This design was run with a modified .lib file in place of the original IHP SG13G2 PDK's. Gate delays, capacitances and power were changed (see the excerpt below), so these are not the results of the original IHP SG13G2. The PDK's .lef, .gds and wire RC files are unchanged.

--- config.mk ---
export PLATFORM = ihp-sg13g2
export DESIGN_NAME = fb_pixel_fetch
export DESIGN_NICKNAME = d
export VERILOG_FILES = /design/src/rtl/fb_pkg.sv /design/src/rtl/fb_word_fifo.sv /design/src/rtl/fb_pixel_fetch.sv
export SDC_FILE = /design/constraint.sdc
export NUM_CORES = 1
export LEC_CHECK = 0
export BUFFER_PORTS_ARGS = -buffer_cell sg13g2_buf_2
export CAP_MARGIN = 10
export CORE_ASPECT_RATIO = 0.9
export CORE_MARGIN = 25
export CORE_UTILIZATION = 38
export CTS_BUF_LIST = sg13g2_buf_4
export DETAILED_ROUTE_END_ITERATION = 10
export GPL_ROUTABILITY_DRIVEN = 0
export LIB_FILES = /design/modified/sg13g2_stdcell_typ_1p20V_25C.lib
export PLACE_DENSITY = 0.53
export SLEW_MARGIN = 40
export SYNTH_ARGS = -nofsm -noshare
export SYNTH_HDL_FRONTEND = slang
export SYNTH_SLANG_ARGS = --single-unit
export TNS_END_PERCENT = 100
--- constraint.sdc ---
create_clock -name clk -period 2.4 [get_ports clk]
set_input_delay 0.12 -clock clk [delete_from_list [all_inputs] [get_ports clk]]
set_output_delay 0.12 -clock clk [all_outputs]
set_load 0.02 [all_outputs]
--- src/rtl/fb_pkg.sv ---
// Shared types and helpers for the framebuffer pixel fetch path.
package fb_pkg;

    localparam int PIX_PER_WORD = 4;

    typedef logic [7:0]  pixel_t;
    typedef logic [31:0] fb_word_t;

    typedef enum logic [1:0] {
        IDLE  = 2'd0,
        FETCH = 2'd1,
        DRAIN = 2'd2
    } fetch_state_t;

    // Byte lane 0 (bits 7:0) is the leftmost pixel of a word.
    function automatic pixel_t lane_byte(input fb_word_t w, input logic [1:0] lane);
        return pixel_t'(w >> {lane, 3'b000});
    endfunction

endpackage

--- src/rtl/fb_word_fifo.sv ---
// Synchronous word FIFO with first-word-fall-through output and a flush.
module fb_word_fifo
    import fb_pkg::*;
#(
    parameter int  DEPTH = 8,
    localparam int CNT_W = $clog2(DEPTH + 1),
    localparam int PTR_W = (DEPTH > 1) ? $clog2(DEPTH) : 1
) (
    input  logic             clk,
    input  logic             rst,
    input  logic             flush,
    input  logic             push,
    input  logic             pop,
    input  fb_word_t         din,
    output fb_word_t         dout,
    output logic [CNT_W-1:0] count
);

    fb_word_t         mem [DEPTH];
    logic [PTR_W-1:0] wr_ptr;
    logic [PTR_W-1:0] rd_ptr;
    logic             do_push;
    logic             do_pop;

    // Pop on empty is dropped; flush overrides both push and pop.
    assign do_push = push && !flush;
    assign do_pop  = pop && (count != '0) && !flush;
    assign dout    = mem[rd_ptr];

    always_ff @(posedge clk or negedge rst) begin
        if (!rst) begin
            wr_ptr <= '0;
            rd_ptr <= '0;
            count  <= '0;
        end else if (flush) begin
            wr_ptr <= '0;
            rd_ptr <= '0;
            count  <= '0;
        end else begin
            if (do_push) wr_ptr <= wr_ptr + PTR_W'(1);
            if (do_pop)  rd_ptr <= rd_ptr + PTR_W'(1);
            case ({do_push, do_pop})
                2'b10:   count <= count + CNT_W'(1);
                2'b01:   count <= count - CNT_W'(1);
                default: count <= count;
            endcase
        end
    end

    always_ff @(posedge clk) begin
        if (do_push) mem[wr_ptr] <= din;
    end

    // The upstream credit scheme must never push into a full FIFO.
    assert property (@(posedge clk) disable iff (!rst)
        !(do_push && !do_pop && (count == CNT_W'(DEPTH))));

endmodule

--- src/rtl/fb_pixel_fetch.sv ---
// Framebuffer read-ahead: prefetches RAM words into a FIFO and hands out
// one 8-bit pixel per VGA request.
module fb_pixel_fetch
    import fb_pkg::*;
#(
    parameter int                ADDR_W     = 18,
    parameter logic [ADDR_W-1:0] BASE_ADDR  = '0,
    parameter int                IMG_W      = 256,
    parameter int                IMG_H      = 256,
    parameter int                FIFO_DEPTH = 8,
    parameter int                READ_LAT   = 2,
    localparam int               WORDS      = IMG_W * IMG_H / PIX_PER_WORD,
    localparam int               WCNT_W     = $clog2(WORDS + 1),
    localparam int               CNT_W      = $clog2(FIFO_DEPTH + 1)
) (
    input  logic              clk,
    input  logic              rst,
    input  logic              frame_start,
    input  logic              pix_req,
    output pixel_t            pix_data,
    output logic              pix_valid,
    output logic              underflow,
    output logic [ADDR_W-1:0] mem_addr,
    output logic              mem_rd,
    input  fb_word_t          mem_q,
    output fetch_state_t      dbg_state,
    output logic [CNT_W-1:0]  dbg_fifo_count
);

    fetch_state_t        state_q;
    fetch_state_t        state_d;
    logic [WCNT_W-1:0]   word_cnt;
    logic [READ_LAT-1:0] inflight_q;
    logic [CNT_W-1:0]    in_flight;
    logic [CNT_W-1:0]    fifo_count;
    logic [CNT_W:0]      credit_used;
    logic                credit_ok;
    logic                last_issue;
    logic                push;
    logic                pop;
    logic                have_pixel;
    logic [1:0]          lane;
    fb_word_t            fifo_dout;

    always_comb begin
        in_flight = '0;
        for (int i = 0; i < READ_LAT; i++) begin
            in_flight = in_flight + CNT_W'(inflight_q[i]);
        end
    end

    // A read may issue only if its data is guaranteed a FIFO slot on return.
    assign credit_used = {1'b0, fifo_count} + {1'b0, in_flight};
    assign credit_ok   = credit_used < (CNT_W + 1)'(FIFO_DEPTH);
    assign last_issue  = (word_cnt == WCNT_W'(WORDS - 1));

    always_comb begin
        state_d = state_q;
        mem_rd  = 1'b0;
        unique case (state_q)
            IDLE: begin
                if (frame_start) state_d = FETCH;
            end
            FETCH: begin
                if (frame_start) begin
                    state_d = FETCH;
                end else if (credit_ok) begin
                    mem_rd = 1'b1;
                    if (last_issue) state_d = DRAIN;
                end
            end
            DRAIN: begin
                if (frame_start) state_d = FETCH;
            end
            default: state_d = IDLE;
        endcase
    end

    // frame_start discards everything in flight: returning data is never pushed.
    always_ff @(posedge clk or negedge rst) begin
        if (!rst) begin
            state_q    <= IDLE;
            mem_addr   <= BASE_ADDR;
            word_cnt   <= '0;
            inflight_q <= '0;
        end else begin
            state_q <= state_d;
            if (frame_start) begin
                mem_addr   <= BASE_ADDR;
                word_cnt   <= '0;
                inflight_q <= '0;
            end else begin
                inflight_q <= (inflight_q << 1) | READ_LAT'(mem_rd);
                if (mem_rd) begin
                    mem_addr <= mem_addr + ADDR_W'(1);
                    word_cnt <= word_cnt + WCNT_W'(1);
                end
            end
        end
    end

    assign push = inflight_q[READ_LAT-1] && !frame_start;

    fb_word_fifo #(
        .DEPTH (FIFO_DEPTH)
    ) u_fifo (
        .clk   (clk),
        .rst   (rst),
        .flush (frame_start),
        .push  (push),
        .pop   (pop),
        .din   (mem_q),
        .dout  (fifo_dout),
        .count (fifo_count)
    );

    // Request/response: each pix_req cycle yields pix_valid=1 in the next cycle,
    // carrying either the next pixel or 0x00 when starved; no backpressure.
    // The unpacker word is the FIFO head; consuming lane 3 pops it.
    assign have_pixel = (fifo_count != '0);
    assign pop        = pix_req && have_pixel && (lane == 2'd3) && !frame_start;

    always_ff @(posedge clk or negedge rst) begin
        if (!rst) begin
            lane      <= 2'd0;
            pix_data  <= '0;
            pix_valid <= 1'b0;
            underflow <= 1'b0;
        end else if (frame_start) begin
            lane      <= 2'd0;
            pix_valid <= 1'b0;
            underflow <= 1'b0;
        end else if (pix_req) begin
            pix_valid <= 1'b1;
            if (have_pixel) begin
                pix_data <= lane_byte(fifo_dout, lane);
                lane     <= lane + 2'd1;
            end else begin
                pix_data  <= '0;
                underflow <= 1'b1;
            end
        end else begin
            pix_valid <= 1'b0;
        end
    end

    assign dbg_state      = state_q;
    assign dbg_fifo_count = fifo_count;

endmodule

--- ihp-sg13g2_excerpts/config.mk ---
# Some lines of ihp-sg13g2/config.mk
# A value set with ?= is a default, which the design's own settings replace.
export DONT_USE_CELLS += \
sg13g2_lgcp_1 \
sg13g2_sighold \
sg13g2_slgcp_1 \
sg13g2_dfrbp_2
export IO_PLACER_V ?= Metal2
export IO_PLACER_H ?= Metal3
export MIN_ROUTING_LAYER    ?= Metal2
export MAX_ROUTING_LAYER    ?= Metal5
--- ihp-sg13g2_excerpts/tech.lef ---
# Some lines of ihp-sg13g2/lef/sg13g2_tech.lef
LAYER Metal2
  TYPE ROUTING ;
  DIRECTION VERTICAL ;
  PITCH 0.48 ;
  WIDTH 0.20 ;
END Metal2
LAYER Metal3
  TYPE ROUTING ;
  DIRECTION HORIZONTAL ;
  PITCH 0.42 ;
  WIDTH 0.20 ;
END Metal3
LAYER Metal4
  TYPE ROUTING ;
  DIRECTION VERTICAL ;
  PITCH 0.48 ;
  WIDTH 0.20 ;
END Metal4
LAYER Metal5
  TYPE ROUTING ;
  DIRECTION HORIZONTAL ;
  PITCH 0.42 ;
  WIDTH 0.20 ;
END Metal5
# Some lines of ihp-sg13g2/lef/sg13g2_stdcell.lef
SITE CoreSite
  CLASS CORE ;
  SIZE 0.48 BY 3.78 ;
END CoreSite
--- ihp-sg13g2_excerpts/setRC.tcl ---
# Some lines of ihp-sg13g2/setRC.tcl
# kohm/um and pF/um, for estimates until the routed wires are extracted.
set_layer_rc -layer Metal2 -resistance 2.53519E-03 -capacitance 1.69121E-04
set_layer_rc -layer Metal3 -resistance 1.54329E-03 -capacitance 1.82832E-04
set_layer_rc -layer Metal4 -resistance 6.31424E-04 -capacitance 1.66454E-04
set_layer_rc -layer Metal5 -resistance 6.84051E-04 -capacitance 8.57431E-05
set_wire_rc -signal -resistance 2.07259E-03 -capacitance 1.73072E-04
set_wire_rc -clock -resistance 2.48603E-03 -capacitance 1.44812E-04
--- ihp-sg13g2_excerpts/modified/cells.lib ---
/* modified .lib: these are not the original PDK's values */
/* Excerpt of the modified library that the flow read. It holds, for a selection of cell families,
   the type with the most total area after synthesis of the first run. Some cells of the worst setup
   path after synthesis of the first run are included. Some of that path's arcs have their delay
   table, with only the index points near the path's slews and loads. Where several tables fit an
   arc's edges, the slowest sets its delay; tables that set no delay on this path are left out.
   Further tables are examples, with their first few index points only. Other cells, attributes and
   tables are omitted. */
/* /design/modified/sg13g2_stdcell_typ_1p20V_25C.lib (modified) */
library (sg13g2_stdcell_typ_1p20V_25C) {
  delay_model : table_lookup;
  capacitive_load_unit (1,pf);
  leakage_power_unit : "1pW";
  time_unit : "1ns";
  voltage_unit : "1V";
  nom_voltage : 1.2;
  power_lut_template (POWER_7x7ds1) {
    variable_1 : input_transition_time;
    variable_2 : total_output_net_capacitance;
  }
  lu_table_template (TIMING_DELAY_7x7ds1) {
    variable_1 : input_net_transition;
    variable_2 : total_output_net_capacitance;
  }
  power_lut_template (passive_POWER_7x1ds1) {
    variable_1 : input_transition_time;
  }
  cell (sg13g2_a21o_1) {
    area : 12.7008;
    pin (X) {
      direction : "output";
      function : "((A1*A2)+B1)";
      timing () {
        related_pin : "B1";
        timing_sense : positive_unate;
        timing_type : combinational;
        when : "(A1 * !A2)";
        cell_rise (TIMING_DELAY_7x7ds1) {
          index_1 ("0.0186, 0.0966");
          index_2 ("0.001, 0.0234, 0.039");
          values ( \
            "0.0370257, 0.0834274, 0.113718", \
            "0.060864, 0.108358, 0.138743" \
          );
        }
      }
    }
    pin (A1) {
      direction : "input";
      capacitance : 0.00315239;
      rise_capacitance : 0.00314358;
      fall_capacitance : 0.00316122;
    }
    pin (A2) {
      direction : "input";
      capacitance : 0.00325651;
      rise_capacitance : 0.00330761;
      fall_capacitance : 0.0032054;
    }
    pin (B1) {
      direction : "input";
      capacitance : 0.00305269;
      rise_capacitance : 0.00312731;
      fall_capacitance : 0.00297808;
    }
  }
  cell (sg13g2_a22oi_1) {
    area : 10.8486;
    cell_leakage_power : 84.7077;
    pin (Y) {
      direction : "output";
      function : "!((A1*A2)+(B1*B2))";
    }
    pin (A1) {
      direction : "input";
      capacitance : 0.00360019;
      rise_capacitance : 0.00357346;
      fall_capacitance : 0.00362691;
    }
    pin (A2) {
      direction : "input";
      capacitance : 0.003591;
      rise_capacitance : 0.00365059;
      fall_capacitance : 0.00353142;
    }
    pin (B1) {
      direction : "input";
      capacitance : 0.00352393;
      rise_capacitance : 0.00368306;
      fall_capacitance : 0.00336481;
    }
    pin (B2) {
      direction : "input";
      capacitance : 0.00349785;
      rise_capacitance : 0.0035714;
      fall_capacitance : 0.00342432;
    }
  }
  cell (sg13g2_and2_1) {
    area : 9.072;
    cell_leakage_power : 70.1811;
    pin (X) {
      direction : "output";
      function : "(A*B)";
    }
    pin (A) {
      direction : "input";
      capacitance : 0.00266969;
      rise_capacitance : 0.00267159;
      fall_capacitance : 0.00266778;
    }
    pin (B) {
      direction : "input";
      capacitance : 0.00266293;
      rise_capacitance : 0.00271897;
      fall_capacitance : 0.00260688;
    }
  }
  cell (sg13g2_and3_1) {
    area : 12.7008;
    pin (X) {
      direction : "output";
      function : "(A*B*C)";
      timing () {
        related_pin : "B";
        timing_sense : positive_unate;
        timing_type : combinational;
        cell_rise (TIMING_DELAY_7x7ds1) {
          index_1 ("0.0186, 0.0966, 0.174");
          index_2 ("0.001, 0.0234, 0.039");
          values ( \
            "0.0812659, 0.143149, 0.179315", \
            "0.10642, 0.168895, 0.205091", \
            "0.125096, 0.188935, 0.225213" \
          );
        }
      }
    }
    pin (A) {
      direction : "input";
      capacitance : 0.00266251;
      rise_capacitance : 0.00265503;
      fall_capacitance : 0.00266997;
    }
    pin (B) {
      direction : "input";
      capacitance : 0.00264013;
      rise_capacitance : 0.00268436;
      fall_capacitance : 0.0025959;
    }
    pin (C) {
      direction : "input";
      capacitance : 0.0026486;
      rise_capacitance : 0.00270544;
      fall_capacitance : 0.00259177;
    }
  }
  cell (sg13g2_buf_1) {
    area : 7.2576;
    cell_leakage_power : 52.9522;
    pin (X) {
      direction : "output";
      function : "A";
      internal_power () {
        related_pin : "A";
        rise_power (POWER_7x7ds1) {
          index_1 ("0.0186, 0.0966, 0.174");
          index_2 ("0.001, 0.0234");
          values ( \
            "0.005943, 0.0063694", \
            "0.00566077, 0.00601027", \
            "0.00570028, 0.00595667" \
          );
        }
      }
    }
    pin (A) {
      direction : "input";
      capacitance : 0.00228602;
      rise_capacitance : 0.00231566;
      fall_capacitance : 0.00225639;
    }
  }
  cell (sg13g2_buf_8) {
    area : 23.5872;
    pin (X) {
      direction : "output";
      function : "A";
      timing () {
        related_pin : "A";
        timing_sense : positive_unate;
        timing_type : combinational;
        cell_rise (TIMING_DELAY_7x7ds1) {
          index_1 ("0.0186, 0.0966, 0.174");
          index_2 ("0.001, 0.1872");
          values ( \
            "0.045255, 0.104256", \
            "0.0758796, 0.135833", \
            "0.0958036, 0.157347" \
          );
        }
      }
    }
    pin (A) {
      direction : "input";
      capacitance : 0.00865144;
      rise_capacitance : 0.00879594;
      fall_capacitance : 0.00850695;
    }
  }
  cell (sg13g2_dfrbpq_1) {
    area : 48.9888;
    cell_leakage_power : 403.308;
    pin (Q) {
      direction : "output";
      function : "IQ";
      timing () {
        related_pin : "CLK";
        timing_sense : non_unate;
        timing_type : rising_edge;
        cell_rise (TIMING_DELAY_7x7ds1) {
          index_1 ("0.0186, 0.0966");
          index_2 ("0.001, 0.0234, 0.039");
          values ( \
            "0.0937872, 0.132934, 0.158923", \
            "0.11633, 0.155821, 0.18188" \
          );
        }
      }
    }
    pin (CLK) {
      direction : "input";
      capacitance : 0.00246502;
      rise_capacitance : 0.00264272;
      fall_capacitance : 0.00225769;
      internal_power () {
        rise_power (passive_POWER_7x1ds1) {
          index_1 ("0.0186, 0.0966, 0.174");
          values ( \
            "0.0167911, 0.016204, 0.0162441" \
          );
        }
      }
    }
    pin (D) {
      direction : "input";
      capacitance : 0.00126346;
      rise_capacitance : 0.00125448;
      fall_capacitance : 0.00127245;
    }
    pin (RESET_B) {
      direction : "input";
      capacitance : 0.00452713;
      rise_capacitance : 0.00453597;
      fall_capacitance : 0.00451976;
    }
    ff (IQ,IQN) {
      clear : "RESET_B'";
      clocked_on : "CLK";
      next_state : "D";
    }
  }
  cell (sg13g2_inv_1) {
    area : 5.4432;
    cell_leakage_power : 25.8313;
    pin (Y) {
      direction : "output";
      function : "!(A)";
      timing () {
        related_pin : "A";
        timing_sense : negative_unate;
        timing_type : combinational;
        cell_rise (TIMING_DELAY_7x7ds1) {
          index_1 ("0.0186, 0.0966");
          index_2 ("0.001, 0.0234");
          values ( \
            "0.0178913, 0.0738603", \
            "0.0346551, 0.11082" \
          );
        }
      }
    }
    pin (A) {
      direction : "input";
      capacitance : 0.00332624;
      rise_capacitance : 0.00338627;
      fall_capacitance : 0.00326622;
    }
  }
  cell (sg13g2_mux2_1) {
    area : 18.144;
    cell_leakage_power : 133.023;
    pin (X) {
      direction : "output";
      function : "(!S*A0)+(S*A1)";
      timing () {
        related_pin : "A0";
        timing_sense : positive_unate;
        timing_type : combinational;
        cell_rise (TIMING_DELAY_7x7ds1) {
          index_1 ("0.0186, 0.0966, 0.174");
          index_2 ("0.001, 0.0234, 0.039");
          values ( \
            "0.068431, 0.1296, 0.168049", \
            "0.0991918, 0.160649, 0.199182", \
            "0.120124, 0.182355, 0.221012" \
          );
        }
      }
      internal_power () {
        related_pin : "S";
        rise_power (POWER_7x7ds1) {
          index_1 ("0.0186, 0.0966, 0.174");
          index_2 ("0.001, 0.0234, 0.039");
          values ( \
            "0.0168828, 0.0175907, 0.0176419", \
            "0.0167129, 0.0173849, 0.0174935", \
            "0.0166549, 0.0171952, 0.0173098" \
          );
        }
      }
    }
    pin (A0) {
      direction : "input";
      capacitance : 0.00250249;
      rise_capacitance : 0.00254071;
      fall_capacitance : 0.00246427;
    }
    pin (A1) {
      direction : "input";
      capacitance : 0.00259615;
      rise_capacitance : 0.00263421;
      fall_capacitance : 0.00255809;
    }
    pin (S) {
      direction : "input";
      capacitance : 0.00454528;
      rise_capacitance : 0.00458693;
      fall_capacitance : 0.00450363;
    }
  }
  cell (sg13g2_nand2_1) {
    area : 7.2576;
    cell_leakage_power : 61.7467;
    pin (Y) {
      direction : "output";
      function : "!(A*B)";
    }
    pin (A) {
      direction : "input";
      capacitance : 0.00291479;
      rise_capacitance : 0.00295692;
      fall_capacitance : 0.00287266;
    }
    pin (B) {
      direction : "input";
      capacitance : 0.0030079;
      rise_capacitance : 0.00312699;
      fall_capacitance : 0.0028888;
    }
  }
  cell (sg13g2_nand4_1) {
    area : 10.8864;
    pin (Y) {
      direction : "output";
      function : "!(A*B*C*D)";
      timing () {
        related_pin : "C";
        timing_sense : negative_unate;
        timing_type : combinational;
        cell_fall (TIMING_DELAY_7x7ds1) {
          index_1 ("0.0186, 0.0966, 0.174");
          index_2 ("0.001, 0.0234");
          values ( \
            "0.0649356, 0.210833", \
            "0.0859688, 0.235424", \
            "0.100666, 0.256799" \
          );
        }
      }
      timing () {
        related_pin : "D";
        timing_sense : negative_unate;
        timing_type : combinational;
        cell_fall (TIMING_DELAY_7x7ds1) {
          index_1 ("0.174, 0.3294");
          index_2 ("0.001, 0.0234");
          values ( \
            "0.10373, 0.257018", \
            "0.125042, 0.290292" \
          );
        }
      }
    }
    pin (A) {
      direction : "input";
      capacitance : 0.00289974;
      rise_capacitance : 0.00293149;
      fall_capacitance : 0.00286798;
    }
    pin (B) {
      direction : "input";
      capacitance : 0.00304044;
      rise_capacitance : 0.00313805;
      fall_capacitance : 0.00294283;
    }
    pin (C) {
      direction : "input";
      capacitance : 0.00305936;
      rise_capacitance : 0.0031698;
      fall_capacitance : 0.00294892;
    }
    pin (D) {
      direction : "input";
      capacitance : 0.00302933;
      rise_capacitance : 0.00315248;
      fall_capacitance : 0.00290619;
    }
  }
  cell (sg13g2_nor2_1) {
    area : 7.2576;
    cell_leakage_power : 71.3142;
    pin (Y) {
      direction : "output";
      function : "!(A+B)";
    }
    pin (A) {
      direction : "input";
      capacitance : 0.00370963;
      rise_capacitance : 0.00367486;
      fall_capacitance : 0.0037444;
    }
    pin (B) {
      direction : "input";
      capacitance : 0.00356125;
      rise_capacitance : 0.00365118;
      fall_capacitance : 0.00347131;
    }
  }
  cell (sg13g2_nor4_2) {
    area : 21.7728;
    pin (Y) {
      direction : "output";
      function : "!(A+B+C+D)";
      timing () {
        related_pin : "C";
        timing_sense : negative_unate;
        timing_type : combinational;
        cell_rise (TIMING_DELAY_7x7ds1) {
          index_1 ("0.0966, 0.174, 0.3294");
          index_2 ("0.001, 0.0468, 0.078");
          values ( \
            "0.11171, 0.38085, 0.5603", \
            "0.127148, 0.404409, 0.584091", \
            "0.14929, 0.452147, 0.633516" \
          );
        }
      }
    }
    pin (A) {
      direction : "input";
      capacitance : 0.00702583;
      rise_capacitance : 0.00694467;
      fall_capacitance : 0.00710699;
    }
    pin (B) {
      direction : "input";
      capacitance : 0.00697494;
      rise_capacitance : 0.00695377;
      fall_capacitance : 0.00699609;
    }
    pin (C) {
      direction : "input";
      capacitance : 0.00691991;
      rise_capacitance : 0.00695418;
      fall_capacitance : 0.00688564;
    }
    pin (D) {
      direction : "input";
      capacitance : 0.00675144;
      rise_capacitance : 0.00697679;
      fall_capacitance : 0.0065261;
    }
  }
  cell (sg13g2_o21ai_1) {
    area : 9.072;
    cell_leakage_power : 59.5208;
    pin (Y) {
      direction : "output";
      function : "!((A1+A2)*B1)";
      timing () {
        related_pin : "A1";
        timing_sense : negative_unate;
        timing_type : combinational;
        cell_rise (TIMING_DELAY_7x7ds1) {
          index_1 ("0.0186, 0.0966, 0.174");
          index_2 ("0.001, 0.0234");
          values ( \
            "0.046789, 0.156539", \
            "0.0667438, 0.179222", \
            "0.0797188, 0.198635" \
          );
        }
      }
    }
    pin (A1) {
      direction : "input";
      capacitance : 0.00397843;
      rise_capacitance : 0.00408773;
      fall_capacitance : 0.00386913;
    }
    pin (A2) {
      direction : "input";
      capacitance : 0.00394191;
      rise_capacitance : 0.0041625;
      fall_capacitance : 0.00372132;
    }
    pin (B1) {
      direction : "input";
      capacitance : 0.00378736;
      rise_capacitance : 0.00389355;
      fall_capacitance : 0.00368118;
    }
  }
  cell (sg13g2_or4_1) {
    area : 14.5152;
    cell_leakage_power : 86.8763;
    pin (X) {
      direction : "output";
      function : "(A+B+C+D)";
      timing () {
        related_pin : "A";
        timing_sense : positive_unate;
        timing_type : combinational;
        cell_rise (TIMING_DELAY_7x7ds1) {
          index_1 ("0.0186, 0.0966");
          index_2 ("0.001, 0.0234");
          values ( \
            "0.036477, 0.0740831", \
            "0.0597402, 0.0972637" \
          );
        }
      }
    }
    pin (A) {
      direction : "input";
      capacitance : 0.00253609;
      rise_capacitance : 0.002549;
      fall_capacitance : 0.00252319;
    }
    pin (B) {
      direction : "input";
      capacitance : 0.00244721;
      rise_capacitance : 0.00248161;
      fall_capacitance : 0.00241282;
    }
    pin (C) {
      direction : "input";
      capacitance : 0.0024151;
      rise_capacitance : 0.00246506;
      fall_capacitance : 0.00236515;
    }
    pin (D) {
      direction : "input";
      capacitance : 0.00233464;
      rise_capacitance : 0.00243684;
      fall_capacitance : 0.00223245;
    }
  }
  cell (sg13g2_tiehi) {
    area : 7.2576;
    cell_leakage_power : 38.9043;
    pin (L_HI) {
      direction : "output";
      function : "1";
    }
  }
  cell (sg13g2_xor2_1) {
    area : 14.5152;
    cell_leakage_power : 123.827;
    pin (X) {
      direction : "output";
      function : "(A^B)";
      timing () {
        related_pin : "A";
        timing_sense : non_unate;
        timing_type : combinational;
        cell_rise (TIMING_DELAY_7x7ds1) {
          index_1 ("0.0186, 0.0966, 0.174");
          index_2 ("0.001, 0.0234");
          values ( \
            "0.0393466, 0.127747", \
            "0.0585175, 0.149924", \
            "0.0702495, 0.168592" \
          );
        }
      }
    }
    pin (A) {
      direction : "input";
      capacitance : 0.00540055;
      rise_capacitance : 0.00546483;
      fall_capacitance : 0.00533627;
    }
    pin (B) {
      direction : "input";
      capacitance : 0.00482747;
      rise_capacitance : 0.00490376;
      fall_capacitance : 0.00475118;
    }
  }
}
(results with the modified .lib)
======== Word-level counts from Yosys, hierarchy flattened ========
Memories as Yosys holds them, arrays and structs flattened.
Index checks and enable logic that the tools add are counted.
word-level totals
  memories ................................ 1
  register bits ........................... 59
  input port bits ......................... 36
  memory bits (writable) .................. 256
memory list
  memory      words  bits a word  read ports  clocked after Yosys merged registers in  wr ports  line                source
  u_fifo.mem  8      32           1           0                                        1         fb_word_fifo.sv:19  fb_word_t mem [DEPTH];
operators by class
  $add $sub $neg .......................... 9
  shift operators ......................... 1
  mux-type cells .......................... 30
  reductions and logical operators ........ 21
  $lt $le $gt $ge ......................... 1
  equality and inequality tests ........... 10
  bitwise gates (word level) .............. 2
operator list
  kind                   number
  $mux 18                2
  $shr 32x5->8           1
  $mux 15                2
  $add 18x1->18 const B  1
  $mux 2                 8
  $add 15x1->15 const B  1
  $eq 15x14->1 const B   1
  $mux 3                 4
  $mux 1                 10
  $reduce_bool 2->1      5
  $mux 8                 1
  $pmux 4 s2             1
  $logic_and 1x1->1      7
  $add 3x1->3 const B    2
  $eq 2x2->1 const B     3
  $ne 3x3->1 const B     2
  $reduce_and 2->1       3
  $add 4x2->5            1
  $lt 5x4->1 const B     1
  $add 4x1->4 const B    1
  $eq 2x1->1 const B     2
  $mux 4                 1
  $pmux 2 s2             1
  $reduce_bool 4->1      1
  12 further kinds       12

======== Logic depth before layout (Yosys ltp) ========
Gate-level depths: netlist of the first run.
  depth after elaboration ................. 9
  depth in mapped cells ................... 9

======== Modules after synthesis ========
Synthesis of the first run repeated with hierarchy kept, for this count alone.
unflattened totals
  cells, all modules ...................... 1023
  area total of the unflattened synthesis .. 26803.8 um^2
modules (own cells, without submodules)
  module          times used  cells an instance  sequential area each (um^2)  area an instance (um^2)
  fb_word_fifo    1           770                13031.0                      22175.6
  fb_pixel_fetch  1           253                2400.5                       4628.2

======== Least setup slack after synthesis of the first run ========
No wires, ideal clock.
  path type ............................... register to register
  start point ............................. register mem_addr[3]
  end point ............................... register mem_addr[16]
  setup time .............................. 69 ps
  clock period less this slack ............ 1104 ps
  setup slack ............................. 1296 ps
  cell stages (with the launch flop) ...... 8
  arrival ................................. 1035 ps
  data required time ...................... 2331 ps
  cell sequence ........................... dfrbpq_1 -> and3_1 -> buf_8 -> nand4_1 -> nor4_2 -> nand4_1 -> nor3_1 -> a21o_1
on the way
  longest elaborated chain between the ends .. 3
ends and longest elaborated chain
  element                   line                  source
  start: declaration        fb_pixel_fetch.sv:23  output logic [ADDR_W-1:0] mem_addr,
  start signal: assignment  fb_pixel_fetch.sv:95  mem_addr <= mem_addr + ADDR_W'(1);
  $add 18x1->18             fb_pixel_fetch.sv:95
  $mux 18                   fb_pixel_fetch.sv:94  if (mem_rd) begin
  $mux 18                   fb_pixel_fetch.sv:88  if (frame_start) begin
Every way passes these cells. The select of a mux whose other input is x is not followed.
A chain may end at the register's enable or synchronous reset.

======== Worst setup path after layout of the first run ========
  start point ............................. register u_fifo.rd_ptr[1]
  end point ............................... register pix_data[0]
on the way
  longest elaborated chain between the ends .. 3
ends and longest elaborated chain
  element                   line                   source
  start: declaration        fb_word_fifo.sv:21     logic [PTR_W-1:0] rd_ptr;
  start signal: assignment  fb_word_fifo.sv:41     if (do_pop) rd_ptr <= rd_ptr + PTR_W'(1);
  $mem_v2 8x32              --
  $shr 32x5->8              fb_pkg.sv:17           return pixel_t'(w >> {lane, 3'b000});
  $mux 8                    fb_pixel_fetch.sv:135  if (have_pixel) begin
  end signal: assignment    fb_pixel_fetch.sv:136  pix_data <= lane_byte(fifo_dout, lane);
  end: declaration          fb_pixel_fetch.sv:20   output pixel_t pix_data,
Every way passes these cells.

======== Use of the excerpt's cells after synthesis of the first run ========
cells by type
  library cell                   number  area (um^2)
  dfrbpq_1                       315     15431.5
  mux2_1                         269     4880.7
  buf_1                          87      631.4
  nor2_1                         57      413.7
  xor2_1                         22      319.3
  nand2_1                        29      210.5
  nand4_1                        18      196.0
  a22oi_1                        18      195.3
  nor4_2                         6       130.6
  o21ai_1                        13      117.9
  and2_1                         10      90.7
  inv_1                          9       49.0
  or4_1                          3       43.5
  a21o_1                         3       38.1
  and3_1                         3       38.1
  buf_8                          1       23.6
  tiehi                          1       7.3
  types not in the excerpt (15)  183     3599.8
  all cells                      1047    26417.0

======== Worst setup path after synthesis of the first run, arc by arc ========
No wires, ideal clock.
start of the path
  path type ............................... register to register
  clock arrival at the launching flip-flop .. 0.0000 ns
arc by arc
  library cell  timing arc  edge in and out  slew at the input (ns)  load capacitance (pF)  arc delay (ns)  arrival at the output (ns)
  dfrbpq_1      CLK->Q      rise->rise       0.0000                  0.0313                 0.1406          0.1406
  and3_1        B->X        rise->rise       0.0808                  0.0088                 0.1230          0.2637
  buf_8         A->X        rise->rise       0.0452                  0.0151                 0.0602          0.3239
  nand4_1       C->Y        rise->fall       0.0181                  0.0104                 0.1258          0.4496
  nor4_2        C->Y        fall->rise       0.1261                  0.0268                 0.2708          0.7204
  nand4_1       D->Y        rise->fall       0.2776                  0.0066                 0.1583          0.8787
  nor3_1        C->Y        fall->rise       0.1023                  0.0031                 0.0977          0.9764
  a21o_1        B1->X       rise->rise       0.0886                  0.0012                 0.0590          1.0354
end of the path
  arrival ................................. 1.0354 ns
  data required time ...................... 2.3315 ns
  setup slack ............................. 1.2961 ns

(results with the modified .lib)
==> results of run 1 <==
-- registers in the layout, summed over array words and instances (netlist names) --
signal         count
u_fifo.wr_ptr      3
underflow          1
pix_valid          1
lane               2
inflight_q         2
word_cnt          15
dbg_state          2
u_fifo.count       4
u_fifo.mem       256
u_fifo.rd_ptr      3
pix_data           8
mem_addr          18
-- power by group --
group | switching (mW) | internal [mW]
sequential | 0.158 | 11.6
combinational | 0.352 | 0.857
clock | 1.25 | 1.28
-- per-stage QoR --
stage               setup WS (ns)  power (mW)
floorplan                    1.30        12.8
global placement            0.697        13.1
detailed placement          0.680        13.1
CTS                         0.888        15.6
global route                0.800        15.9
finish                      0.932        15.5
-- final timing paths --
path	start	endpoint	slack, ns	cells after the start
max	u_fifo.rd_ptr[1]$_DFFE_PN0P_	pix_data[0]$_DFFE_PN0P_	0.93	7
min	frame_start	u_fifo.wr_ptr[0]$_DFFE_PN0P_	0.04	3
max reg2reg	u_fifo.rd_ptr[1]$_DFFE_PN0P_	pix_data[0]$_DFFE_PN0P_	0.93	7
min reg2reg	dbg_state[1]$_DFFE_PN0P_	dbg_state[0]$_DFFE_PN0P_	0.18	1
max in group asynchronous	rst	pix_data[7]$_DFFE_PN0P_	1.59	5
min in group asynchronous	rst	mem_addr[6]$_DFFE_PN0P_	0.25	2
-- cell usage in the layout (no fill, tap or decap), drive strengths merged, types with 4 or more instances in the layout --
master,n
xor2,22
dlygate4sd3,34
and4,4
nand4,18
a221oi,5
nand3,15
a21oi,17
xnor2,15
nand2,29
a22oi,18
nor2,57
o21ai,13
nor2b,10
nand2b,22
tiehi,256
and2,10
dfrbpq,315
nand3b,4
mux4,61
nor4,8
nor3,14
buf,240
mux2,269
inv,30
-- routing by layer --
metal	track usage [%]	share of wire (%)	vias up
Metal1	-	-	4704
Metal2	15.0	51	3933
Metal3	11.7	48	28
Metal4	0	0.41	2
Metal5	0	0.0020	-
-- timing repair --
| action | 4_1_cts | 5_1_grt |
|---|---|---|
| hold buffers | 34 | 0 |
| hold endpoints to repair | 251 | 0 |
| gates resized for setup | 0 | 0 |
| endpoints found under the setup margin | 0 | 0 |
-- cell type report --
type / count / area [um2] / area share (%)
tie: 256 / 1860 / 6.07
timing repair buffer: 196 / 1880 / 6.13
clock inverter: 21 / 120 / 0.391
inverter: 9 / 49.0 / 0.160
clock buffer: 78 / 1130 / 3.70
sequential: 315 / 15400 / 50.4
multi-input combinational: 621 / 10200 / 33.2
-- logic make-up (layout without fill, tap and decap cells) --
| kind of cell | count (synthesis) | in the layout |
|---|---|---|
| buffers and inverters | 110 | 304 |
| AOI/OAI and AO/OA | 56 | 56 |
| xor gates and xnor gates | 37 | 37 |
| other | 1 | 256 |
| muxes | 330 | 330 |
| and+or+nand+nor | 198 | 198 |
| DFF | 315 | 315 |
-- worst reg2reg max path, stage delays in order, from the launching register on --
cell and delay, ns:
dfrbpq_1 0.20, buf_1 0.27, buf_1 0.30, mux4_1 0.23
nand2b_1 0.07, nand4_1 0.14, a221oi_1 0.12, a21o_1 0.07
==> metrics.csv, run 1 <==
metric,value,unit
routed len/inst,33.2,um
clock-pin transition on the worst setup and hold timing paths,0.04,ns
Root Driver,buf_4,
cell taking the most area after synthesis,dfrbpq_1,
vias post-DR,8667,
CP bufs+invs,2,
CTS buffer count,64,
skew final,0.0121,ns
Core Rows,65,
mux contribution to synthesized area,27.3,%
DR iter-0 viols,288,
relative slew slack,66.7,%
"Top cell by count, worst path",buf_1,
Clock Latency Late Sink,0.32,ns
Crit path arrival time,1.72,ns
pins over their fanout limit,0,
critical path capture point type,flip-flop,
Min-Delay Path Class,in2reg,
Critical Path Fanout Max,8,
GRT Overall Usage,6.60,%
number of nets in the layout,1499,
fin util,44.9,%
area fraction in compound gates after synthesis,2.21,%
io pins,71,
final hold slack,0.0386,ns
Final Hold Vio Count,0,
setup bufs post-CTS,0,
simple-gate share of the synthesized area,6.93,%
Metal3 routed WL,24.0,mm
Die Ht,300,um
Max clock buf depth,3,
fin area,30600,um2
DRC,0,
# clock sinks,315,
crit share post-route,61.2,%
DRT Metal2 WL,25.5,mm
synth unique cells,32,
largest net degree at the start of global routing,9,
port bufs,70,
tap cells,0,
"Avg Cell Area, Syn",25.2,um2
"delay-heaviest family, CP",buffers and inverters,
unrepaired setup endpoints after global routing,no,
Die W,328,um
vias per inst,5.79,
Synth warnings,1,
Initial Utilization,38.8,%
Area growth syn-to-layout,15.9,%
vias in the first global route,9833,
grt total ovfl,0,
CP max stage cell,buf_1,
core area,68200,um2
Die Area,98400,um2
area post-placement,28800,um2
largest family of logic cells by synthesized area,multiplexers,
pwr dens,506,nW/um2
top-count cell post-synth,dfrbpq_1,
Final Instance Count excl. Fillers,1496,
initial antenna violation count,0,
"Cell Area, Synth",26400,um2
sequential share of the synthesized area,58.4,%
ys flop type,dfrbpq_1,
top cells by area in the synthesized netlist,"dfrbpq_1, mux2_1, mux4_1",
Final Max Tran Viols,0,
Ant. Diodes,0,
critical path type,reg2reg,
final WL,49.7,mm
fmax,0.681,GHz
CP max stage delay,0.30,ns
hpwl dp,36.4,mm
Inst Count DP,1363,
share of post-route cells with drive strength above 1,11.3,%
Syn Inst Count,1047,
first-pass GRT wire length,74.7,mm
WP data required,2.65,ns
Yosys reg bits,315,
slew of the pin with the lowest slew margin,0.835,ns
Metal4 wire length,203,um
CTS tree,done,
minimum clock period,1.47,ns
Leakage,1670,nW
"top cells by count, synth","dfrbpq_1, mux2_1, buf_1, mux4_1, nor2_1",
xor/xnor cell area share of the yosys netlist,2.03,%
Final setup viols,0,
Critical Path Source Type,flip-flop,
drt first pass iters,4,
CTS H-tree lvls,3,
fillers,3892,
cell breakdown of the critical path,buf_1 > buf_1 > mux4_1 > nand2b_1 > nand4_1 > a221oi_1 > a21o_1,
Max Cap Violations,0,
top-area cell type share of the netlist area,58.4,%
Antenna Nets Post-Route,0,
peak supply drop,5.07,mV
setup TNS,0,ns
status,"complete, no violations",
Note: power is estimated with default switching activity, not from simulation.
==> run 2: changes to the inputs <==
--- a/config.mk
+++ b/config.mk
@@ -5,6 +5,7 @@
 export SDC_FILE = /design/constraint.sdc
 export NUM_CORES = 1
 export LEC_CHECK = 0
+export ABC_AREA = 1
 export BUFFER_PORTS_ARGS = -buffer_cell sg13g2_buf_2
 export CAP_MARGIN = 10
 export CORE_ASPECT_RATIO = 0.9
@@ -14,7 +15,7 @@
 export DETAILED_ROUTE_END_ITERATION = 10
 export GPL_ROUTABILITY_DRIVEN = 0
 export LIB_FILES = /design/modified/sg13g2_stdcell_typ_1p20V_25C.lib
-export PLACE_DENSITY = 0.53
+export PLACE_DENSITY = 0.55
 export SLEW_MARGIN = 40
 export SYNTH_ARGS = -nofsm -noshare
 export SYNTH_HDL_FRONTEND = slang
==> constraint.sdc (replaced) <==
create_clock -name clk -period 1.3 [get_ports clk]
set_input_delay 0.065 -clock clk [delete_from_list [all_inputs] [get_ports clk]]
set_output_delay 0.065 -clock clk [all_outputs]
set_load 0.02 [all_outputs]
(results with the modified .lib)
==> run 2 against run 1 <==
Net effect: worst hold slack better by 0.14 ns; combinational power grew to 3.4 times the previous value; highest routed layer unchanged; via count is 41% higher.
==> metrics.csv, run 2 <==
metric,value,unit,change
final WL,56.6,mm,+14%
area post-placement,30400,um2,+5.4%
share of post-route cells with drive strength above 1,8.97,%,-2.3 points
tap cells,0,,unchanged
Clock Latency Late Sink,0.32,ns,about the same
status,"complete, no violations",,
CTS buffer count,63,,-1.6%
GRT Overall Usage,7.30,%,+0.70 points
"commonest non-fill, non-tap cell in the layout",dfrbpq_1,,
largest net degree at the start of global routing,9,,unchanged
Final Hold Vio Count,0,,unchanged
Final Max Tran Viols,0,,unchanged
Max Cap Violations,0,,unchanged
most frequent cells in the layout,"dfrbpq_1, o21ai_1, nand2_1",,
reg2reg start,u_fifo.rd_ptr[1]$_DFFE_PN0P_,,
critical path capture point type,flip-flop,,
Initial Utilization,38.8,%,about the same
setup TNS,0,ns,unchanged
max reg flops,256,,unchanged
reg-to-reg setup timing slack,0.17,ns,-0.76 ns
synth unique cells,31,,-3.1%
crit path capture,pix_data[4]$_DFFE_PN0P_,,
top flop regs,"u_fifo.mem x256, mem_addr x18, word_cnt x15",,
WP data required,1.55,ns,-1.10 ns
grt Metal3 use,12.6,%,+0.90 points
Core Rows,66,,+1.5%
Multi-input gate area,9540,um2,-6.0%
vias in the first global route,13000,,+32%
cell taking the most area after synthesis,dfrbpq_1,,
skew final,0.0148,ns,+0.00270 ns
Metal2 Use GR,16.9,%,+2.0 points
vias per inst,5.45,,-5.8%
port bufs,70,,unchanged
Root Driver,buf_4,,
sequential share of the synthesized area,56.7,%,-1.7 points
core area,70200,um2,+2.9%
initial antenna violation count,0,,unchanged
Die Area,101000,um2,+2.5%
Max clock buf depth,3,,unchanged
top-count cell post-synth,dfrbpq_1,,
routing usage on Metal4,0,%,unchanged
peak supply drop,19.9,mV,+290%
relative slew slack,89.9,%,+23 points
Crit path arrival time,1.37,ns,-0.35 ns
# clock sinks,315,,unchanged
fmax,0.889,GHz,+30%
setup bufs post-CTS,0,,unchanged
Largest Register,u_fifo.mem,,
fin area,32100,um2,+4.8%
routed len/inst,25.3,um,-24%
Syn Inst Count,1713,,+64%
io pins,71,,unchanged
Yosys reg bits,315,,unchanged
Ant. Diodes,0,,unchanged
"top cells by count, synth","dfrbpq_1, o21ai_1, nand2_1, inv_1, a21oi_1",,
unrepaired setup endpoints after global routing,no,,
"Cell Area, Synth",27200,um2,+3.0%
Synth warnings,1,,unchanged
slew of the pin with the lowest slew margin,0.254,ns,-0.581 ns
clock-pin transition on the worst setup and hold timing paths,0.04,ns,about the same
hpwl dp,43.1,mm,+18%
post_cts resized,0,,unchanged
Antenna Nets Post-Route,0,,unchanged
Final setup viols,0,,unchanged
DR iter-0 viols,577,,+100%
Inst Count DP,2112,,+55%
ys flop type,dfrbpq_1,,
pwr dens,943,nW/um2,+86%
CP Launch Point,u_fifo.rd_ptr[1]$_DFFE_PN0P_,,
Critical Path Source Type,flip-flop,,
vias post-DR,12200,,+41%
Die W,332,um,+1.2%
pins over their fanout limit,0,,unchanged
Final Instance Count excl. Fillers,2240,,+50%
minimum clock period,1.13,ns,-0.343 ns
Die Ht,304,um,+1.2%
crit share post-route,86.5,%,+25 points
Register-to-Register Path Depth,8,,+1
drt first pass iters,5,,+1
DRC,0,,unchanged
first-pass GRT wire length,87.9,mm,+18%
top-area cell type share of the netlist area,56.7,%,-1.7 points
CTS H-tree lvls,3,,unchanged
Min-Delay Path Class,reg2reg,,
critical path type,reg2reg,,
top cells by area in the synthesized netlist,"dfrbpq_1, o21ai_1, nand2_1",,
global routing's busiest layer,Metal2,,
grt total ovfl,0,,unchanged
number of nets in the layout,2249,,+50%
CTS tree,done,,
"Avg Cell Area, Syn",15.9,um2,-37%
Area growth syn-to-layout,18.0,%,
Crit Reg-Reg Endpoint,pix_data[4]$_DFFE_PN0P_,,
Leakage,1660,nW,-0.73%
fillers,4351,,+12%
Critical Path Fanout Max,8,,unchanged
Seq. cell area,15400,um2,unchanged
## run 2: cell count changes in the layout (fill, tap and decap cells not counted), moves of 15 or more
cell / before / now
o21ai_1: 13 / 306
nand2_1: 29 / 261
inv_1: 29 / 249
mux2_1: 269 / 53
a21oi_1: 16 / 179
buf_1: 81 / 146
mux4_1: 61 / 0
nor2_1: 57 / 107
buf_2: 81 / 109
nand3_1: 15 / 39
xor2_1: 22 / 0
a21o_1: 3 / 21
nand2b_1: 22 / 7
## run 2: critical path, stage by stage, from the launching register on
cell and delay, ns:
dfrbpq_1 0.16, buf_1 0.13, buf_1 0.17, mux2_1 0.17, a22oi_1 0.05, a21oi_1 0.05
and2_1 0.10, nor4_1 0.15, o21ai_1 0.06
## run 2: worst min-delay path by stage
stage,slack (ns),from,cells past startpoint,end
CTS,0.15,mem_q[0],4,u_fifo.mem[3][0]$_DFFE_PP_
floorplan,0.12,rst,0,dbg_state[0]$_DFFE_PN0P_
detailed placement,0.18,u_fifo.mem[7][0]$_DFFE_PP_,2,u_fifo.mem[7][0]$_DFFE_PP_
global placement,0.17,u_fifo.mem[7][19]$_DFFE_PP_,2,u_fifo.mem[7][19]$_DFFE_PP_
finish,0.18,u_fifo.mem[7][21]$_DFFE_PP_,2,u_fifo.mem[7][21]$_DFFE_PP_
global route,0.14,rst,2,word_cnt[1]$_DFFE_PN0P_
## run 2: cells by family (layout without fill, tap and decap cells)
family | after synthesis | after routing | synth area share [%]
and+or+nand+nor | 457 | 457 | 13.1
muxes | 53 | 53 | 3.54
AOI/OAI and AO/OA | 533 | 533 | 18.3
DFF | 315 | 315 | 56.7
xor gates and xnor gates | 3 | 3 | 0.160
other | 1 | 256 | 0.0267
buffers and inverters | 351 | 623 | 8.15
## run 2: power by group
part / internal, mW / total [mW] / switching, mW
sequential: 21.5 / 21.8 / 0.351
combinational: 1.72 / 4.11 / 2.40
clock: 2.07 / 4.34 / 2.27
## run 2: routing by layer
layer / vias to the layer above / part of all wire (%) / wire [um]
Metal1: 6631 / - / -
Metal2: 5493 / 52 / 29600
Metal3: 93 / 47 / 26600
Metal4: 2 / 0.77 / 436
Metal5: - / 0.011 / 6
## run 2: final cells by class
cell class / instances / area share (%)
Clock inverter: 24 / 0.407
Sequential cell: 315 / 48.1
Timing Repair Buffer: 302 / 9.00
Clock buffer: 68 / 3.08
Inverter: 229 / 3.91
Multi-Input combinational cell: 1046 / 29.7
Tie cell: 256 / 5.79
## run 2: through the flow
stage	total power [mW]	util (%)	hold WS (ns)	setup WS, ns
floorplan	24.7	-	0.123	0.294
global placement	26.0	43.3	0.174	0.186
detailed placement	26.1	43.3	0.177	0.181
CTS	30.4	45.7	0.155	0.175
global route	31.3	45.7	0.140	0.0387
finish	30.3	45.7	0.182	0.175
## run 2: repair_timing
item,CTS,global route
hold buffers,36,0
hold endpoints to repair,264,0
endpoints found under the setup margin,0,0
==> run 3: changes to the inputs <==
--- a/config.mk
+++ b/config.mk
@@ -19,5 +19,6 @@
 export SLEW_MARGIN = 40
 export SYNTH_ARGS = -nofsm -noshare
 export SYNTH_HDL_FRONTEND = slang
+export SYNTH_HIERARCHICAL = 1
 export SYNTH_SLANG_ARGS = --single-unit
 export TNS_END_PERCENT = 100
(results with the modified .lib)
==> run 3 against run 2 <==
Net effect: cell area up 2.0%; routed wire length is 2.0% higher; first-iteration DRC count is 8.1% higher; maximum frequency fell by 4.2%; total power down 10%; combinational power decreased by 55%; register-to-register slack worse by 0.05 ns; critical path type unchanged; critical endpoint unchanged.
==> metrics.csv, run 3 <==
metric,value,unit,change
max reg flops,256,,unchanged
critical path capture point type,flip-flop,,
largest net degree at the start of global routing,9,,unchanged
relative slew slack,89.1,%,-0.77 points
Pwr Total,27.2,mW,-10%
Critical Path Fanout Max,7,,-1
routed len/inst,24.9,um,-1.7%
cell breakdown of the critical path,inv_2 > buf_1 > buf_2 > a21oi_1 > o21ai_1 > a21o_1 > nand3_1 > nand2b_1 > and3_1 > a221oi_1 > o21ai_1,,
Initial Utilization,38.5,%,-0.28 points
top cells by area in the synthesized netlist,"dfrbpq_1, o21ai_1, nand2_1",,
Clk network pwr share,17.2,%,+2.9 points
Min-Delay Path Class,in2async,,
"commonest non-fill, non-tap cell in the layout",o21ai_1,,
Final setup viols,0,,unchanged
CTS tree,done,,
peak supply drop,48.5,mV,+140%
minimum clock period,1.17,ns,+0.0495 ns
top flop regs,"u_fifo/mem x256, mem_addr x18, word_cnt x15",,
CP max stage delay,0.19,ns,+0.02 ns
hpwl dp,43.6,mm,+1.1%
Critical Path Source Type,flip-flop,,
simple-gate share of the synthesized area,15.9,%,+2.8 points
Clock Latency Late Sink,0.33,ns,about the same
Root Driver,buf_4,,
skew final,0.0213,ns,+0.00646 ns
"Avg Cell Area, Syn",15.8,um2,-0.55%
port bufs,70,,unchanged
mux contribution to synthesized area,1.91,%,-1.6 points
Reg power frac,75.9,%,+3.8 points
synth unique cells,34,,+9.7%
Yosys reg bits,315,,unchanged
number of nets in the layout,2322,,+3.2%
Area growth syn-to-layout,15.2,%,
initial antenna violation count,0,,unchanged
"top cells by count, synth","o21ai_1, nand2_1, dfrbpq_1, inv_1, a21oi_1",,
Internal,23.7,mW,-6.1%
final hold slack,0.178,ns,-0.00415 ns
CTS H-tree lvls,3,,unchanged
status,"complete, no violations",,
"Top cell by count, worst path",o21ai_1,,
# clock sinks,315,,unchanged
cell taking the most area after synthesis,dfrbpq_1,,
vias post-DR,12700,,+3.6%
grt total ovfl,0,,unchanged
Die Area,105000,um2,+3.8%
GRT Overall Usage,7.23,%,-0.067 points
Multi-input gate area,9790,um2,+2.6%
most frequent cells in the layout,"o21ai_1, nand2_1, dfrbpq_1",,
"Cell Area, Synth",28400,um2,+4.6%
Syn Inst Count,1801,,+5.1%
Max Cap Violations,0,,unchanged
top-count cell post-synth,o21ai_1,,
setup TNS,0,ns,unchanged
crit share post-route,90.4,%,+3.8 points
Antenna Nets Post-Route,0,,unchanged
Die Ht,310,um,+1.9%
area fraction in compound gates after synthesis,16.4,%,-1.9 points
Synth warnings,4,,+3
Ant. Diodes,0,,unchanged
unrepaired setup endpoints after global routing,no,,
Seq. cell area,15400,um2,unchanged
vias per inst,5.45,,-0.12%
tap cells,0,,unchanged
top-area cell type share of the netlist area,54.3,%,-2.5 points
fmax,0.851,GHz,-4.2%
Crit path arrival time,1.43,ns,+0.06 ns
Final Hold Vio Count,0,,unchanged
share of post-route cells with drive strength above 1,10.3,%,+1.3 points
DR iter-0 viols,624,,+8.1%
sequential share of the synthesized area,54.3,%,-2.5 points
critical path type,reg2reg,,
core area,73900,um2,+5.3%
pins over their fanout limit,0,,unchanged
vias in the first global route,13100,,+0.44%
clock-pin transition on the worst setup and hold timing paths,0.04,ns,about the same
Net Sw Frac,12.9,%,-3.7 points
drt first pass iters,5,,unchanged
CP max stage cell,buf_1,,
Core Rows,68,,+3.0%
ys flop type,dfrbpq_1,,
pwr dens,831,nW/um2,-12%
Final Max Tran Viols,0,,unchanged
final WL,57.8,mm,+2.0%
fillers,4610,,+6.0%
Combinational Power Share,6.9,%,-6.7 points
Max clock buf depth,3,,unchanged
DRC,0,,unchanged
io pins,71,,unchanged
largest family of logic cells by synthesized area,compound AO/OA/AOI/OAI gates,,
net switching power,3.51,mW,-30%
WP data required,1.56,ns,about the same
Leakage,1790,nW,+8.0%
first-pass GRT wire length,88.7,mm,+0.94%
slew of the pin with the lowest slew margin,0.273,ns,+0.0193 ns
Largest Register,u_fifo/mem,,
Die W,338,um,+1.9%
CTS buffer count,63,,unchanged
xor/xnor cell area share of the yosys netlist,0.204,%,+0.044 points
[run 3: final timing paths]
path | from | end | slack (ns) | cells after the start
worst max-delay path | u_fifo/rd_ptr[0]$_DFFE_PN0P_ | pix_data[4]$_DFFE_PN0P_ | 0.13 | 11
worst min-delay path | rst | mem_addr[1]$_DFFE_PN0P_ | 0.18 | 2
worst max register to register | u_fifo/rd_ptr[0]$_DFFE_PN0P_ | pix_data[4]$_DFFE_PN0P_ | 0.13 | 11
worst min register to register | dbg_state[1]$_DFFE_PN0P_ | dbg_state[0]$_DFFE_PN0P_ | 0.18 | 1
max in group asynchronous | rst | mem_addr[10]$_DFFE_PN0P_ | 0.72 | 4
min in group clk | dbg_state[1]$_DFFE_PN0P_ | dbg_state[0]$_DFFE_PN0P_ | 0.18 | 1
[run 3: cells by family after synthesis]
kind of cell,count (synthesis)
and+or+nand+nor,558
AOI/OAI and AO/OA,502
buffers and inverters,391
DFF,315
muxes,30
xor gates and xnor gates,4
other,1
[run 3: metal layers]
layer | track usage (%) | vias to the layer above | wire (um)
Metal1 | - | 6842 | -
Metal2 | 17.0 | 5643 | 30200
Metal3 | 12.3 | 177 | 26500
Metal4 | 0 | 0 | 1030
Metal5 | 0 | - | 0
[run 3: timing repair]
| action | in CTS | in global routing |
|---|---|---|
| hold buffers | 36 | 0 |
| endpoints found under the hold margin | 266 | 0 |
| setup buffers | 0 | 0 |
| endpoints found under the setup margin | 0 | 3 |
| resized for setup | 0 | 4 |
[run 3: layout make-up]
cell class	instances	area share (%)
tie	256	5.67
clock inverter	26	0.432
timing repair buffer	304	9.16
multi-input combinational	1094	29.9
clock buffer	77	3.41
sequential	315	47.1
inverter	252	4.31
[run 3: power groups by stage]
stage	Sequential, mW	Clock [mW]	Combinational [mW]
2_1_floorplan	20.8	0	1.28
3_3_place_gp	20.9	0	1.80
3_5_place_dp	20.9	0	1.80
4_1_cts	20.7	4.76	1.89
5_1_grt	20.7	5.16	2.09
6_report	20.7	4.68	1.87
[run 3: worst max-delay path: cells and delay by family (launching register included)]
kind | cells | cell delay, ns
AOI/OAI and AO/OA | 5 | 0.29
buffers and inverters | 3 | 0.43
DFF | 1 | 0.12
and+or+nand+nor | 3 | 0.26
[run 3: through the flow]
step	instances	utilization, %	worst slack (ns)	cell area (um2)
after floorplan	2056	-	0.172	30300
after global placement	2185	41.8	0.0828	30900
after detailed placement	2185	41.8	0.0798	30900
after CTS	2324	44.3	0.0715	32700
after global routing	2324	44.3	0.0147	32700
final	2324	44.3	0.125	32700
